--- src/rtl/nfc_atom_pkg.sv ---
// Shared definitions for the NAND atomic command generators (ACG atoms).
// Holds ACG bit positions, CA latch FSM state encoding and the CA byte-count clamp.
package nfc_atom_pkg;

  localparam int ACG_BIT_DATA_OUT = 5;
  localparam int ACG_BIT_CA_LATCH = 6;

  localparam int CA_MAX_BYTES = 5;

  typedef enum logic [5:0] {
    CA_IDLE    = 6'b000001,
    CA_SETUP   = 6'b000010,
    CA_WE_LOW  = 6'b000100,
    CA_WE_HIGH = 6'b001000,
    CA_HOLD    = 6'b010000,
    CA_DONE    = 6'b100000
  } ca_state_e;

  // A zero count still issues one byte; anything above the CA width saturates.
  function automatic logic [2:0] ca_clamp_count(input logic [15:0] num);
    if (num == 16'd0) begin
      return 3'd1;
    end
    if (num > 16'(CA_MAX_BYTES)) begin
      return 3'(CA_MAX_BYTES);
    end
    return num[2:0];
  endfunction

endpackage

--- src/rtl/nfc_phase_timer.sv ---
// Loadable 4-bit down-counter that times one WE_n phase; zero_o marks the phase's last cycle.
module nfc_phase_timer (
  input  logic       clk_i,
  input  logic       rst_ni,
  input  logic       load_i,
  input  logic [3:0] value_i,
  output logic       zero_o
);

  logic [3:0] count_q;
  logic [3:0] count_d;

  always_comb begin
    count_d = count_q;
    if (load_i) begin
      count_d = value_i;
    end else if (count_q != 4'd0) begin
      count_d = count_q - 4'd1;
    end
  end

  always_ff @(posedge clk_i) begin
    if (!rst_ni) begin
      count_q <= 4'd0;
    end else begin
      count_q <= count_d;
    end
  end

  assign zero_o = (count_q == 4'd0);

endmodule

--- src/rtl/nfc_atom_ca_latch.sv ---
// CA latch atom (ACG bit 6): issues 1..5 command or address bytes onto the NAND pins
// with programmable WE_n low/high widths and pulses oLastStep when the sequence is done.
module nfc_atom_ca_latch
  import nfc_atom_pkg::*;
#(
  parameter int NumberOfWays = 4,
  parameter int WPCycles     = 2,
  parameter int WHCycles     = 2
) (
  input  logic                    iSystemClock,
  input  logic                    iReset,
  input  logic                    iStart,
  output logic                    oReady,
  output logic                    oLastStep,
  input  logic [NumberOfWays-1:0] iTargetWay,
  input  logic [15:0]             iNumOfData,
  input  logic                    iCASelect,
  input  logic [39:0]             iCAData,
  output logic [NumberOfWays-1:0] oPO_CE_n,
  output logic                    oPO_CLE,
  output logic                    oPO_ALE,
  output logic                    oPO_WE_n,
  output logic [7:0]              oPO_DQ,
  output logic                    oPO_DQOE
);

  if (WPCycles < 1 || WPCycles > 15) begin : g_bad_wp
    $error("nfc_atom_ca_latch: WPCycles must be within 1..15");
  end
  if (WHCycles < 1 || WHCycles > 15) begin : g_bad_wh
    $error("nfc_atom_ca_latch: WHCycles must be within 1..15");
  end

  // The timer expires on the last cycle of a phase, so it is loaded with width-1.
  localparam logic [3:0] WpLoad = 4'(WPCycles - 1);
  localparam logic [3:0] WhLoad = 4'(WHCycles - 1);

  ca_state_e               state_q;
  logic [39:0]             data_q;
  logic [2:0]              count_q;
  logic                    ready_q;
  logic                    last_q;
  logic [NumberOfWays-1:0] ce_n_q;
  logic                    cle_q;
  logic                    ale_q;
  logic                    we_n_q;
  logic [7:0]              dq_q;
  logic                    dqoe_q;

  logic                    timerLoad_d;
  logic [3:0]              timerValue_d;
  logic                    timerZero;

  nfc_phase_timer u_phase_timer (
    .clk_i   (iSystemClock),
    .rst_ni  (iReset),
    .load_i  (timerLoad_d),
    .value_i (timerValue_d),
    .zero_o  (timerZero)
  );

  always_comb begin
    timerLoad_d  = 1'b0;
    timerValue_d = WpLoad;
    case (state_q)
      CA_SETUP:   timerLoad_d = 1'b1;
      CA_WE_LOW: begin
        timerLoad_d  = timerZero;
        timerValue_d = WhLoad;
      end
      CA_WE_HIGH: timerLoad_d = timerZero && (count_q > 3'd1);
      default:    timerLoad_d = 1'b0;
    endcase
  end

  // Pin registers are written together with the state, so each state's pin values
  // appear in the cycle right after the edge that enters it.
  always_ff @(posedge iSystemClock) begin
    if (!iReset) begin
      state_q <= CA_IDLE;
      data_q  <= 40'd0;
      count_q <= 3'd0;
      ready_q <= 1'b1;
      last_q  <= 1'b0;
      ce_n_q  <= '1;
      cle_q   <= 1'b0;
      ale_q   <= 1'b0;
      we_n_q  <= 1'b1;
      dq_q    <= 8'd0;
      dqoe_q  <= 1'b0;
    end else begin
      case (state_q)
        CA_IDLE: begin
          if (iStart) begin
            state_q <= CA_SETUP;
            data_q  <= iCAData;
            count_q <= ca_clamp_count(iNumOfData);
            ready_q <= 1'b0;
            ce_n_q  <= ~iTargetWay;
            cle_q   <= iCASelect;
            ale_q   <= ~iCASelect;
            we_n_q  <= 1'b1;
            dq_q    <= iCAData[39:32];
            dqoe_q  <= 1'b1;
          end
        end
        CA_SETUP: begin
          state_q <= CA_WE_LOW;
          we_n_q  <= 1'b0;
        end
        CA_WE_LOW: begin
          if (timerZero) begin
            state_q <= CA_WE_HIGH;
            we_n_q  <= 1'b1;
          end
        end
        CA_WE_HIGH: begin
          if (timerZero) begin
            if (count_q > 3'd1) begin
              state_q <= CA_WE_LOW;
              count_q <= count_q - 3'd1;
              data_q  <= {data_q[31:0], 8'h00};
              dq_q    <= data_q[31:24];
              we_n_q  <= 1'b0;
            end else begin
              state_q <= CA_HOLD;
            end
          end
        end
        CA_HOLD: begin
          state_q <= CA_DONE;
          last_q  <= 1'b1;
          ce_n_q  <= '1;
          cle_q   <= 1'b0;
          ale_q   <= 1'b0;
          dqoe_q  <= 1'b0;
        end
        CA_DONE: begin
          // Ready rises only after DONE so a stale iStart cannot re-trigger.
          state_q <= CA_IDLE;
          last_q  <= 1'b0;
          ready_q <= 1'b1;
        end
        default: begin
          state_q <= CA_IDLE;
          ready_q <= 1'b1;
          last_q  <= 1'b0;
          ce_n_q  <= '1;
          cle_q   <= 1'b0;
          ale_q   <= 1'b0;
          we_n_q  <= 1'b1;
          dqoe_q  <= 1'b0;
        end
      endcase
    end
  end

  assign oReady    = ready_q;
  assign oLastStep = last_q;
  assign oPO_CE_n  = ce_n_q;
  assign oPO_CLE   = cle_q;
  assign oPO_ALE   = ale_q;
  assign oPO_WE_n  = we_n_q;
  assign oPO_DQ    = dq_q;
  assign oPO_DQOE  = dqoe_q;

endmodule

--- config.mk ---
export PLATFORM = asap7
export DESIGN_NAME = nfc_atom_ca_latch
export DESIGN_NICKNAME = d
export VERILOG_FILES = /design/src/rtl/nfc_atom_pkg.sv /design/src/rtl/nfc_phase_timer.sv /design/src/rtl/nfc_atom_ca_latch.sv
export SDC_FILE = /design/constraint.sdc
export NUM_CORES = 1
export LEC_CHECK = 0
export ABC_AREA = 1
export ABC_CLOCK_PERIOD_IN_PS = 320
export BUFFER_PORTS_ARGS = -buffer_cell BUFx2_ASAP7_75t_R
export CORE_ASPECT_RATIO = 0.7
export CORE_MARGIN = 0.5
export CORE_UTILIZATION = 50
export CORNER = TC
export CTS_CLUSTER_DIAMETER = 15
export CTS_CLUSTER_SIZE = 8
export DETAILED_ROUTE_END_ITERATION = 10
export PLACE_DENSITY = 0.77
export REMOVE_ABC_BUFFERS = 1
export SLEW_MARGIN = 25
export SYNTH_ARGS = -nofsm -noshare
export SYNTH_HDL_FRONTEND = slang
export SYNTH_HIERARCHICAL = 1
export SYNTH_MINIMUM_KEEP_SIZE = 0
export SYNTH_SLANG_ARGS = --single-unit
--- constraint.sdc ---
# times in ps, capacitances in fF
create_clock -name iSystemClock -period 320 [get_ports iSystemClock]
set_input_delay 64 -clock iSystemClock [delete_from_list [all_inputs] [get_ports iSystemClock]]
set_output_delay 64 -clock iSystemClock [all_outputs]
set_load 1 [all_outputs]
* After elaboration in Yosys (flattened, before gate mapping)
Cells that the tools add are included.
W data, S select, Z words.
** Cells by class
- Order comparisons :: 2
- Bitwise logic cells :: 6
- Muxes and demuxes :: 48
- Add/subtract/negate cells :: 2
- Reduce and logical (&&, ||, !) cells :: 16
- Equal/unequal tests :: 10
** Operators by type and width (count)
- $mux W32 :: 3
- $pmux W32 S2 :: 1
- $pmux W6 S5 :: 1
- $mux W8 :: 3
- $mux W3 :: 7
- $mux W1 :: 18
- $mux W6 :: 3
- $gt A16 B3 Y1 const B :: 1
- $logic_not A16 Y1 :: 1
- $pmux W8 S2 :: 1
- $reduce_or A4 Y1 :: 3
- $pmux W1 S2 :: 5
- $ne A2 B2 Y1 const B :: 4
- $pmux W4 S2 :: 1
- $eq A6 B1 Y1 const B :: 1
- $eq A6 B2 Y1 const B :: 1
- $eq A6 B3 Y1 const B :: 1
- $eq A6 B4 Y1 const B :: 1
- $eq A6 B5 Y1 const B :: 1
- $eq A6 B6 Y1 const B :: 1
- $pmux W3 S2 :: 1
- $mux W5 :: 1
- $not A1 Y1 :: 5
- $pmux W1 S5 :: 1
- 15 further kinds :: 18
** Storage, ports and cells
- Logic and storage cells :: 97
- Flip-flop bits (word level) :: 63
- Output and inout port bits :: 18

* Depth between registers and ports, before layout
Gate-level depths: netlist (run 1).
- Word-level depth :: 13
- Mapped depth :: 12
- Depth with buffers taken out :: 10

* By module
The synthesis (run 1) kept the hierarchy.
** Modules (own cells, without submodules)
- nfc_atom_ca_latch :: seq. area each 17.204 µm², cells an instance 399, area each 50.097 µm², times used 1
- nfc_phase_timer :: seq. area each 1.166 µm², cells an instance 30, area each 3.878 µm², times used 1

* Least setup slack after synthesis (run 1)
No wires, ideal clock.
- Path kind :: flip-flop to flip-flop
- Start point :: register state_q[0]
- End point :: register u_phase_timer.count_q[0]
- Arrival :: 295.2 ps
- Path slack :: 4.2 ps
- Cell stages (with the launch flop) :: 12
- Library setup time :: 20.6 ps
- Clock period less this slack :: 315.8 ps
- Cells stage by stage :: DFFHQNx1 > NAND2x1 > NOR2x2 > NAND2x2 > BUFx2 > OA21x2 > AOI22x1 > BUFx6f > INVx2 > AND2x2 > NAND2x1 > AOI21x1
** On the way
- Cells in the longest elaborated chain, start to end :: 3
- Elaborated cells on any way between the ends :: 6
- Classes of those cells :: eq/ne (3); mux (2); reduce/logical (1)
** RTL lines
- from (decl) :: line nfc_atom_ca_latch.sv:38 : ca_state_e state_q;
- from (signal assigned) :: line nfc_atom_ca_latch.sv:80 : state_q <= CA_IDLE;
- from (signal assigned) :: line nfc_atom_ca_latch.sv:95 : state_q <= CA_SETUP;
- from (signal assigned) :: line nfc_atom_ca_latch.sv:108 : state_q <= CA_WE_LOW;
- $eq A6 B4 Y1 (tied with other cells) :: line nfc_atom_ca_latch.sv:65 : case (state_q)
- $pmux W1 S3 (*) :: line nfc_atom_ca_latch.sv:65
- named net timerLoad_d :: line nfc_atom_ca_latch.sv:50 : logic timerLoad_d;
- $mux W1 / $reduce_bool A2 Y1 (equally long branches)
- to (signal assigned) :: line nfc_phase_timer.sv:26 : count_q <= count_d;
- to (decl) :: line nfc_phase_timer.sv:10 : logic [3:0] count_q;
The timed path passes the listed nets; every way through them passes the cells marked *.
A chain may end at the register's enable or synchronous reset.

==> impl_results.md, run 1 <==
* First-pass GRT wire length at 1.53 mm
* Simple-gate share of the synthesized area at 24.6%
* CP Capture Type: flip-flop
* Maximum VDD drop at 0.0101 V
* # IOs at 82
* Fin. max-slew vios at 0
* Pleak at 51.9 nW
* First-pass detailed-route iteration total at 2
* RSZ-0062 raised after global routing: yes
* Arrival time at the worst endpoint at 360 ps
* Setup TNS at 0 ps
* Period utilization at 97.1%
* Dpl cells at 566
* Final net count at 579
* Adder-cell area share of the yosys netlist at 0%
* Clock Tree Buf Depth at 2
* Synth warn at 33
* Slowest CP cell: DFFHQNx1
* Ys flop type: DFFHQNx1
* XOR/XNOR Fraction of Synth Area at 0.594%
* Worst path buffer plus inverter count at 3
* Starting Density at 50.5%
* Core region area at 107 sq um
* Share of cells above drive strength 1 at 29.6%
* IO buf count at 81
* Critical Path Max Stage Delay at 66 ps
* CP Data Required Time at 369 ps
* Yosys cell types at 28
* Vias at 3,755
* Seq/Total Area, Yosys at 34.0%
* Crit path time final at 311 ps
* Post-CTS Setup Bufs at 0
* Die Wd at 13.4 um
* DRT iter0 DRCs at 49
* Clock sinks at 63
* Syn Area/Cell at 0.126 sq um
* N_diodes at 0
* # H-tree levels at 3
* Vias in the first global route at 3,690
* Area growth syn-to-layout at 18.4%
* DRC violations left at 0
* Critical R2R Launch: u_phase_timer/count_q[0]
* Fin cells at 584
* GPL Wtd Cong at 0.544
* Hold Vio Cnt, Final at 0
* Worst setup path startpoint: u_phase_timer/count_q[0]
* Worst-Margin Slew at 109 ps
* Die ar. at 130 sq um
* Layout Skew at 4.08 ps
* Worst slew margin at 66.0%
* Global-route usage over all layers at 9.03%
* Kind of critical path: flip-flop to flip-flop
* Total power draw at 0.00141 W
* Mapped Cells at 429
* Main combinational cell family by area after synthesis: compound AO/OA/AOI/OAI gates
* Mapped cell area at 54.0 sq um
* Avg Vias per Cell at 6.43
* ANT nets after route at 0
* Endpoints failing setup at 0
* Compound-cell area share of the yosys netlist at 32.0%
* DIE HEIGHT at 9.69 um
* Largest net degree at the start of global routing at 59
* Max-cap viol count at 0
* Min-delay src: iCASelect
* CP Launch Type: flip-flop
* Number of CTS-inserted buffers at 9
* Drt total wl at 926 um
* PwrDens at 22,000 mW/mm^2
* Fmax at 3220 MHz
* Wire per inst at 1.59 um
* Worst Hold Class: input pin to flip-flop
* FF+latch count, synth at 63
* Worst path cell trace: NAND2x2, NOR2x2, NAND2x2, INVx1, INVx1, BUFx3, NAND3x1, NAND3x1, NOR3x1, OAI21x1
* Critical path's top delay family: simple AND/OR/NAND/NOR gates
* CTS tree: built
* Clock transition at path regs at 22 ps
* Clk Latency, worst-skew pair at 63 ps
* Grt ovf at 0
* Status: finished, final reports clean
* Crit path max fanout at 6
* Clock Tree Root: BUFx4
* Dpl hpwl at 688 um
* # rows at 32
* Post-synth ARST share at 0%
## worst min-delay path: cells and delay by family
| family | cells | cell delay (ps) |
|---|---|---|
| buffers and inverters | 1 | 17 |
| and+or+nand+nor | 1 | 15 |
| AOI/OAI and AO/OA | 1 | 11 |
## flip-flops by register name, indices dropped and copies added, names as in the netlist, 3 cells and up
signal and count:
oPO_DQ 8, data_q 32, oPO_CE_n 4, u_phase_timer/count_q 4, count_q 3, state_q 6
## power breakdown
part	internal, W	switching [W]	leakage (nW)	total (W)
sequential	0.000388	0.0000605	14.2	0.000448
clock	0.000154	0.0000944	3.69	0.000248
combinational	0.000280	0.000431	34.1	0.000711
total	0.000822	0.000585	51.9	0.00141
## layout make-up
cell class                 count  area, sq um
tie                            4        0.175
tap                           64         1.87
clock buffer                  13         2.35
inverter                      45         2.00
timing repair buffer          98         8.00
fill                         574         42.9
multi-input combinational    294         30.9
clock inverter                 3        0.277
sequential                    63         18.4
## kinds of logic (layout without fill, tap and decap cells)
logic type,Yosys count,in the layout
AO/OA/AOI/OAI,158,158
XOR/XNOR,2,2
buffers and inverters,70,159
flip-flops,63,63
other,2,4
AND/OR/NAND/NOR,134,134
## cell usage after synthesis (4+ instances only)
| cell type | count | area share, % |
|---|---|---|
| AOI21x1 | 58 | 13 |
| AND2x2 | 18 | 2.9 |
| OA21x2 | 5 | 0.95 |
| INVx1 | 43 | 3.5 |
| NAND3x1 | 7 | 2.1 |
| NOR3x1 | 5 | 1.5 |
| NAND2x1 | 33 | 5.3 |
| BUFx3 | 6 | 0.97 |
| NAND2x2 | 6 | 1.6 |
| NOR2x2 | 5 | 1.4 |
| DFFHQNx1 | 63 | 34 |
| OAI21x1 | 47 | 10 |
| AO21x1 | 44 | 7.1 |
| BUFx2 | 12 | 1.6 |
| NOR2x1 | 54 | 8.8 |
| BUFx6f | 4 | 1.1 |
## through the flow
step	util, %	area (sq um)	hold slack (ps)	setup slack, ps
4_1_cts	59.3	63.4	28.7	3.92
3_3_place_gp	56.9	60.8	52.7	8.96
3_5_place_dp	56.9	60.8	53.5	1.68
6_report	59.8	63.9	29.9	9.24
5_1_grt	59.8	63.9	27.1	-6.38
2_1_floorplan	-	51.4	51.2	-367
## repair_timing
| item | 4_1_cts | 5_1_grt |
|---|---|---|
| endpoints found under the setup margin | 0 | 37 |
| hold buffers | 0 | 0 |
| resized for setup | 0 | 6 |
## layout by cell type, fill, tap and decap left out, types with 8 or more instances in the layout
master	count
AO21x1	44
NOR2x1	54
OAI21x1	47
BUFx3	8
BUFx4	11
BUFx2	81
AOI21x1	58
INVx1	43
DFFHQNx1	63
NAND2x1	32
AND2x2	18
## per-layer routing
layer	vias to the layer above	GRT usage [%]	routed length (um)
M2	1961	21.3	371
M6	0	0	0
M1	1567	-	-
M4	44	3.66	98
M3	183	16.7	429
M5	0	2.58	27
M7	-	0	0
## final timing paths
check                end  slack [ps]  depth (start not counted)
min reg2reg    oPO_DQ[7]          53                          1
max reg2reg  oPO_CE_n[1]           9                         10
min              oPO_CLE          30                          3
max          oPO_CE_n[1]           9                         10
Note: power is estimated with default switching activity, not from simulation.
==> run 2: changes to the inputs <==
--- a/config.mk
+++ b/config.mk
@@ -10,12 +10,12 @@
 export BUFFER_PORTS_ARGS = -buffer_cell BUFx2_ASAP7_75t_R
 export CORE_ASPECT_RATIO = 0.7
 export CORE_MARGIN = 0.5
-export CORE_UTILIZATION = 50
+export CORE_UTILIZATION = 51
 export CORNER = TC
 export CTS_CLUSTER_DIAMETER = 15
 export CTS_CLUSTER_SIZE = 8
 export DETAILED_ROUTE_END_ITERATION = 10
-export PLACE_DENSITY = 0.77
+export PLACE_DENSITY = 0.78
 export REMOVE_ABC_BUFFERS = 1
 export SLEW_MARGIN = 25
 export SYNTH_ARGS = -nofsm -noshare
==> impl_results.md, run 2 (synthesis gave the netlist of run 1 again) <==
* Vias in the first global route at 3,586 (-2.8%)
* RSZ-0062 raised after global routing: no
* # rows at 31 (-3.1%)
* Endpoints failing setup at 0 (unchanged)
* Switching share of power at 41.9% (+0.33 points)
* Critical R2R Launch: u_phase_timer/count_q[0]
* Clock power frac at 14.1% (-3.6 points)
* Kind of critical path: flip-flop to flip-flop
* Sequential power share at 32.9% (+1.1 points)
* Leading cell type in the layout, fill and taps excluded: BUFx2
* Clock Tree Root: BUFx4
* Status: finished, final reports clean
* ANT nets after route at 0 (unchanged)
* Clock transition at path regs at 20 ps (-2 ps)
* Fin. max-slew vios at 0 (unchanged)
* Vias at 3,770 (+0.40%)
* Arrival time at the worst endpoint at 350 ps (-10 ps)
* Clk Latency, worst-skew pair at 62 ps (about the same)
* Largest register by flop count: data_q
* Pleak at 51.2 nW (-1.4%)
* Worst setup path startpoint: u_phase_timer/count_q[0]
* Minimum hold slack at 31.0 ps (+1.03 ps)
* GPL Wtd Cong at 0.546 (+0.44%)
* Core region area at 102 sq um (-4.4%)
* Clock sinks at 63 (unchanged)
* Crit path time final at 301 ps (-9.28 ps)
* First-pass GRT wire length at 1.50 mm (-2.2%)
* Wire per inst at 1.54 um (-2.6%)
* # IOs at 82 (unchanged)
* Register area at 18.4 sq um (unchanged)
* Period utilization at 94.2% (-2.9 points)
* Die Wd at 13.3 um (-0.92%)
* Grt ovf at 0 (unchanged)
* DRC violations left at 0 (unchanged)
* Most frequent cells in the layout: 82 x BUFx2, 63 x DFFHQNx1, 58 x AOI21x1
* DRT iter0 DRCs at 51 (+4.1%)
* Multi-input gate area at 30.9 sq um (unchanged)
* CTS tree: built
* Hold Buf Count CTS at 0 (unchanged)
* Net Switching at 0.000573 W (-2.1%)
* Largest net degree at the start of global routing at 76 (+29%)
* Min-delay src: iTargetWay[1]
* Worst slew margin at 66.4% (+0.43 points)
* Gate power share at 53.0% (+2.5 points)
* PwrDens at 21,500 mW/mm^2 (-2.1%)
* DIE HEIGHT at 9.61 um (-0.89%)
* Reg2Reg Setup Slack at 19 ps (+9 ps)
* P_int at 0.000793 W (-3.4%)
* Area growth syn-to-layout at 17.5%
* Worst reg2reg path depth at 11 (+1)
* Final net count at 580 (+0.17%)
* First-pass detailed-route iteration total at 2 (unchanged)
* Hold Path End: oPO_CE_n[1]
* Hold Vio Cnt, Final at 0 (unchanged)
* Global-route usage over all layers at 9.14% (+0.10 points)
* Largest register FFs at 32 (unchanged)
* Clock Tree Buf Depth at 2 (unchanged)
* IO buf count at 81 (unchanged)
* Worst Hold Class: input pin to flip-flop
* CP Launch Type: flip-flop
* Fmax at 3320 MHz (+3.1%)
* Worst Hold Depth at 4 (+1)
* Die ar. at 128 sq um (-1.8%)
* N_diodes at 0 (unchanged)
* CP Data Required Time at 368 ps (about the same)
* Avg Vias per Cell at 6.48 (+0.74%)
* Fillers at 544 (-5.2%)
* Dpl hpwl at 638 um (-7.3%)
* Worst-Margin Slew at 108 ps (-1.36 ps)
* Max-cap viol count at 0 (unchanged)
* Drt total wl at 899 um (-2.9%)
* Crit path max fanout at 32 (+26)
* # H-tree levels at 3 (unchanged)
* Starting Density at 52.8% (+2.3 points)
* Total power draw at 0.00137 W (-2.9%)
* CP Capture Type: flip-flop
* Fin cells at 582 (-0.34%)
* Share of cells above drive strength 1 at 29.6% (unchanged)
* Dpl cells at 563 (-0.53%)
* Number of CTS-inserted buffers at 9 (unchanged)
* Maximum VDD drop at 0.00747 V (-26%)
* Layout Skew at 4.13 ps (+0.0518 ps)
* Worst r2r dst: data_q[8]
[run 2: critical path, stage by stage, from the launching register on]
cell and delay [ps]:
DFFHQNx1 65, NAND2x2 26, NOR2x2 18, NAND2x2 13, INVx1 10, INVx1 14, NAND3x1 19, AND2x2 30
NAND2x2 19, BUFx24 33, OAI21x1 16, AOI21x1 17
[run 2: per-layer routing]
metal  routed length [um]  GRT usage, %  part of all wire [%]  vias to the layer above
M1                      -             -                     -                     1568
M2                    368          20.8                    41                     1954
M3                    423          17.2                    47                      200
M4                     84          4.48                   9.3                       48
M5                     22          2.06                   2.4                        0
M6                      0             0                     0                        0
M7                      0             0                     0                        -
[run 2: cell type report]
type / count / area share (%)
clock buffer: 14 / 2.94
clock inverter: 1 / 0.115
inverter: 45 / 3.15
multi-input combinational: 294 / 48.7
sequential: 63 / 29.0
tap: 62 / 2.85
tie: 4 / 0.276
timing repair buffer: 99 / 13.0
[run 2: power by group through the flow]
stage	clock, W	sequential, W	combinational, W
finish	0.000193	0.000449	0.000724
global route	0.000202	0.000454	0.000759
CTS	0.000194	0.000450	0.000682
detailed placement	0	0.000461	0.000679
global placement	0	0.000459	0.000672
floorplan	0	0.000424	0.000439
[run 2: worst max path at each step]
stage,endpoint,slack [ps]
finish,data_q[8],19
global route,data_q[8],1
CTS,data_q[8],5
detailed placement,data_q[8],5
global placement,oPO_DQ[1],11
floorplan,data_q[10],-367
[run 2: through the flow]
stage | utilization [%] | setup TNS [ps] | area (sq um) | setup WS [ps]
detailed placement | 59.6 | 0 | 60.8 | 4.89
floorplan | - | -14249 | 51.4 | -367
global placement | 59.6 | 0 | 60.8 | 11.1
global route | 62.1 | 0 | 63.4 | 1.27
finish | 62.1 | 0 | 63.4 | 18.5
CTS | 61.5 | 0 | 62.8 | 5.39
[run 2: what timing repair did]
item / CTS / global route
setup buffers: 0 / 3
endpoints found under the hold margin: 0 / 0
setup endpoints to repair: 0 / 32
gates resized for setup: 0 / 1
==> run 3: changes to the inputs <==
--- a/config.mk
+++ b/config.mk
@@ -8,18 +8,16 @@
 export ABC_AREA = 1
 export ABC_CLOCK_PERIOD_IN_PS = 320
 export BUFFER_PORTS_ARGS = -buffer_cell BUFx2_ASAP7_75t_R
-export CORE_ASPECT_RATIO = 0.7
+export CORE_ASPECT_RATIO = 1.2
 export CORE_MARGIN = 0.5
-export CORE_UTILIZATION = 51
+export CORE_UTILIZATION = 47
 export CORNER = TC
 export CTS_CLUSTER_DIAMETER = 15
 export CTS_CLUSTER_SIZE = 8
 export DETAILED_ROUTE_END_ITERATION = 10
-export PLACE_DENSITY = 0.78
+export PLACE_DENSITY = 0.73
 export REMOVE_ABC_BUFFERS = 1
 export SLEW_MARGIN = 25
 export SYNTH_ARGS = -nofsm -noshare
 export SYNTH_HDL_FRONTEND = slang
-export SYNTH_HIERARCHICAL = 1
-export SYNTH_MINIMUM_KEEP_SIZE = 0
 export SYNTH_SLANG_ARGS = --single-unit
==> impl_results.md, run 3 <==
* Status: finished, final reports clean
* Count leader, synth: NOR2x1
* Fin cells at 625 (+7.4%)
* Number of CTS-inserted buffers at 9 (unchanged)
* Hold Vio Cnt, Final at 0 (unchanged)
* Area growth syn-to-layout at 17.8%
* DRT iter0 DRCs at 102 (+100%)
* Dpl cells at 609 (+8.2%)
* Core region area at 113 sq um (+10%)
* Post_cts resized at 0 (unchanged)
* Uppermost routed layer: M5
* Clk Latency, worst-skew pair at 62 ps (about the same)
* Hold Buf Count CTS at 0 (unchanged)
* N_diodes at 0 (unchanged)
* Cell taking the most area after synthesis: DFFHQNx1
* FF+latch count, synth at 63 (unchanged)
* Top post-synthesis cells by area: DFFHQNx1 34%, NOR2x1 13%, NAND2x1 10%
* Arrival time at the worst endpoint at 358 ps (+8 ps)
* Clock transition at path regs at 21 ps (about the same)
* Setup TNS at 0 ps (unchanged)
* Final Instance Area at 63.7 sq um (+0.48%)
* Syn Area/Cell at 0.119 sq um (-5.0%)
* Largest register FFs at 32 (unchanged)
* Max-cap viol count at 0 (unchanged)
* Yosys top cell area share at 33.9% (-0.092 points)
* Fin. max-slew vios at 0 (unchanged)
* Global-route usage over all layers at 8.40% (-0.73 points)
* Vias at 3,678 (-2.4%)
* CP Launch Type: flip-flop
* DRC violations left at 0 (unchanged)
* Crit path time final at 309 ps (+8.00 ps)
* Total power draw at 0.000861 W (-37%)
* M4 wire length at 51 um (-39%)
* M3 routed WL at 448 um (+5.9%)
* Layout Skew at 4.43 ps (+0.299 ps)
* Maximum VDD drop at 0.00430 V (-42%)
* Largest register by flop count: data_q
* Largest net degree at the start of global routing at 31 (-59%)
* Fillers at 648 (+19%)
* DRT M2 WL at 335 um (-9.0%)
* Final net count at 598 (+3.1%)
* # rows at 43 (+39%)
* Endpoints failing setup at 0 (unchanged)
* Minimum hold slack at 27.8 ps (-3.17 ps)
* Vias in the first global route at 3,798 (+5.9%)
* Clock sinks at 63 (unchanged)
* Drt total wl at 870 um (-3.2%)
* Synth warn at 1 (-97%)
* IO buf count at 81 (unchanged)
* Pleak at 51.5 nW (+0.50%)
* Die ar. at 138 sq um (+7.8%)
* First-pass detailed-route iteration total at 2 (unchanged)
* Clock Tree Buf Depth at 2 (unchanged)
* Placed inst area at 62.0 sq um (+1.9%)
* Crit path max fanout at 27 (-16%)
* Kind of critical path: flip-flop to flip-flop
* # IOs at 82 (unchanged)
* GPL Wtd Cong at 0.565 (+3.3%)
* Worst slew margin at 55.8% (-11 points)
* Top post-synthesis cells by count: 81 x NOR2x1, 63 x DFFHQNx1, 62 x NAND2x1, 43 x AND2x2, 35 x INVx1
* Mapped cell area at 54.1 sq um (+0.27%)
* Mapped Cells at 453 (+5.6%)
* Worst-Margin Slew at 142 ps (+34.0 ps)
* CP Data Required Time at 368 ps (about the same)
* Seq/Total Area, Yosys at 33.9% (-0.092 points)
* CTS tree: built
* Starting Density at 48.0% (-4.9 points)
* Share of cells above drive strength 1 at 34.0% (+4.3 points)
* Post-CTS Setup Bufs at 0 (unchanged)
* Period utilization at 96.7% (+2.5 points)
* Most frequent cells in the layout: 84 x BUFx2, 81 x NOR2x1, 63 x DFFHQNx1
* Post-synth ARST share at 0% (unchanged)
* Die Wd at 10.8 um (-19%)
* Dpl hpwl at 658 um (+3.1%)
* ANT nets after route at 0 (unchanged)
* PwrDens at 13,500 mW/mm^2 (-37%)
* Avg Vias per Cell at 5.88 (-9.2%)
* Yosys cell types at 28 (unchanged)
* Wire per inst at 1.39 um (-9.9%)
* CP Capture Type: flip-flop
* Ys flop type: DFFHQNx1
* Worst Hold Class: input pin to flip-flop
* DIE HEIGHT at 12.8 um (+33%)
* Leading cell type in the layout, fill and taps excluded: BUFx2
* RSZ-0062 raised after global routing: no
* First-pass GRT wire length at 1.49 mm (-0.60%)
* Fmax at 3230 MHz (-2.6%)
* Clock Tree Root: BUFx4
* # H-tree levels at 3 (unchanged)
* Grt ovf at 0 (unchanged)
run 3: per-layer routing:
layer,track usage (%),up-vias
M7,0,-
M6,0,0
M5,3.23,0
M4,2.41,64
M3,17.0,146
M2,18.3,1882
M1,-,1586
run 3: logic make-up after synthesis:
logic type	count (synthesis)	synth area share, %
AO/OA/AOI/OAI	108	21.5
flip-flops	63	33.9
buffers and inverters	62	6.98
AND/OR/NAND/NOR	218	37.0
XOR/XNOR	2	0.593
run 3: cell type report:
class / instances / area [sq um] / share of cell area, %
flip-flops and latches: 63 / 18.4 / 28.8
repair buffers: 93 / 7.39 / 11.6
clock inverters: 2 / 0.146 / 0.229
inverters: 39 / 1.79 / 2.81
clock buffers: 14 / 1.55 / 2.43
well taps: 86 / 2.51 / 3.94
multi-input cells: 328 / 32.0 / 50.2
run 3: power breakdown:
part	switching, W	internal [W]
registers	0.0000284	0.000317
logic	0.000188	0.000156
clock network	0.0000836	0.0000879
run 3: path summary, 6_finish.rpt:
check | slack (ps) | start | to | cells past startpoint
max | 11 | state_q[2] | data_q[3] | 8
min | 28 | iTargetWay[0] | oPO_CE_n[0] | 4
max reg2reg | 11 | state_q[2] | data_q[3] | 8
min reg2reg | 62 | oPO_WE_n | oPO_WE_n | 3
run 3: through the flow:
step | utilization, % | worst slack [ps]
6_report | 56.5 | 10.5
4_1_cts | 56.4 | 4.71
3_3_place_gp | 54.9 | 12.6
3_5_place_dp | 54.9 | 4.25
5_1_grt | 56.5 | 1.76
2_1_floorplan | - | -198
run 3: worst max-delay path: stages, from the launching register on:
cell	delay [ps]
DFFHQNx1	69
NAND2x2	27
NOR2x1	25
NAND2x1	28
OA21x2	31
NOR2x2	14
BUFx4f	41
OR2x2	37
AOI21x1	12
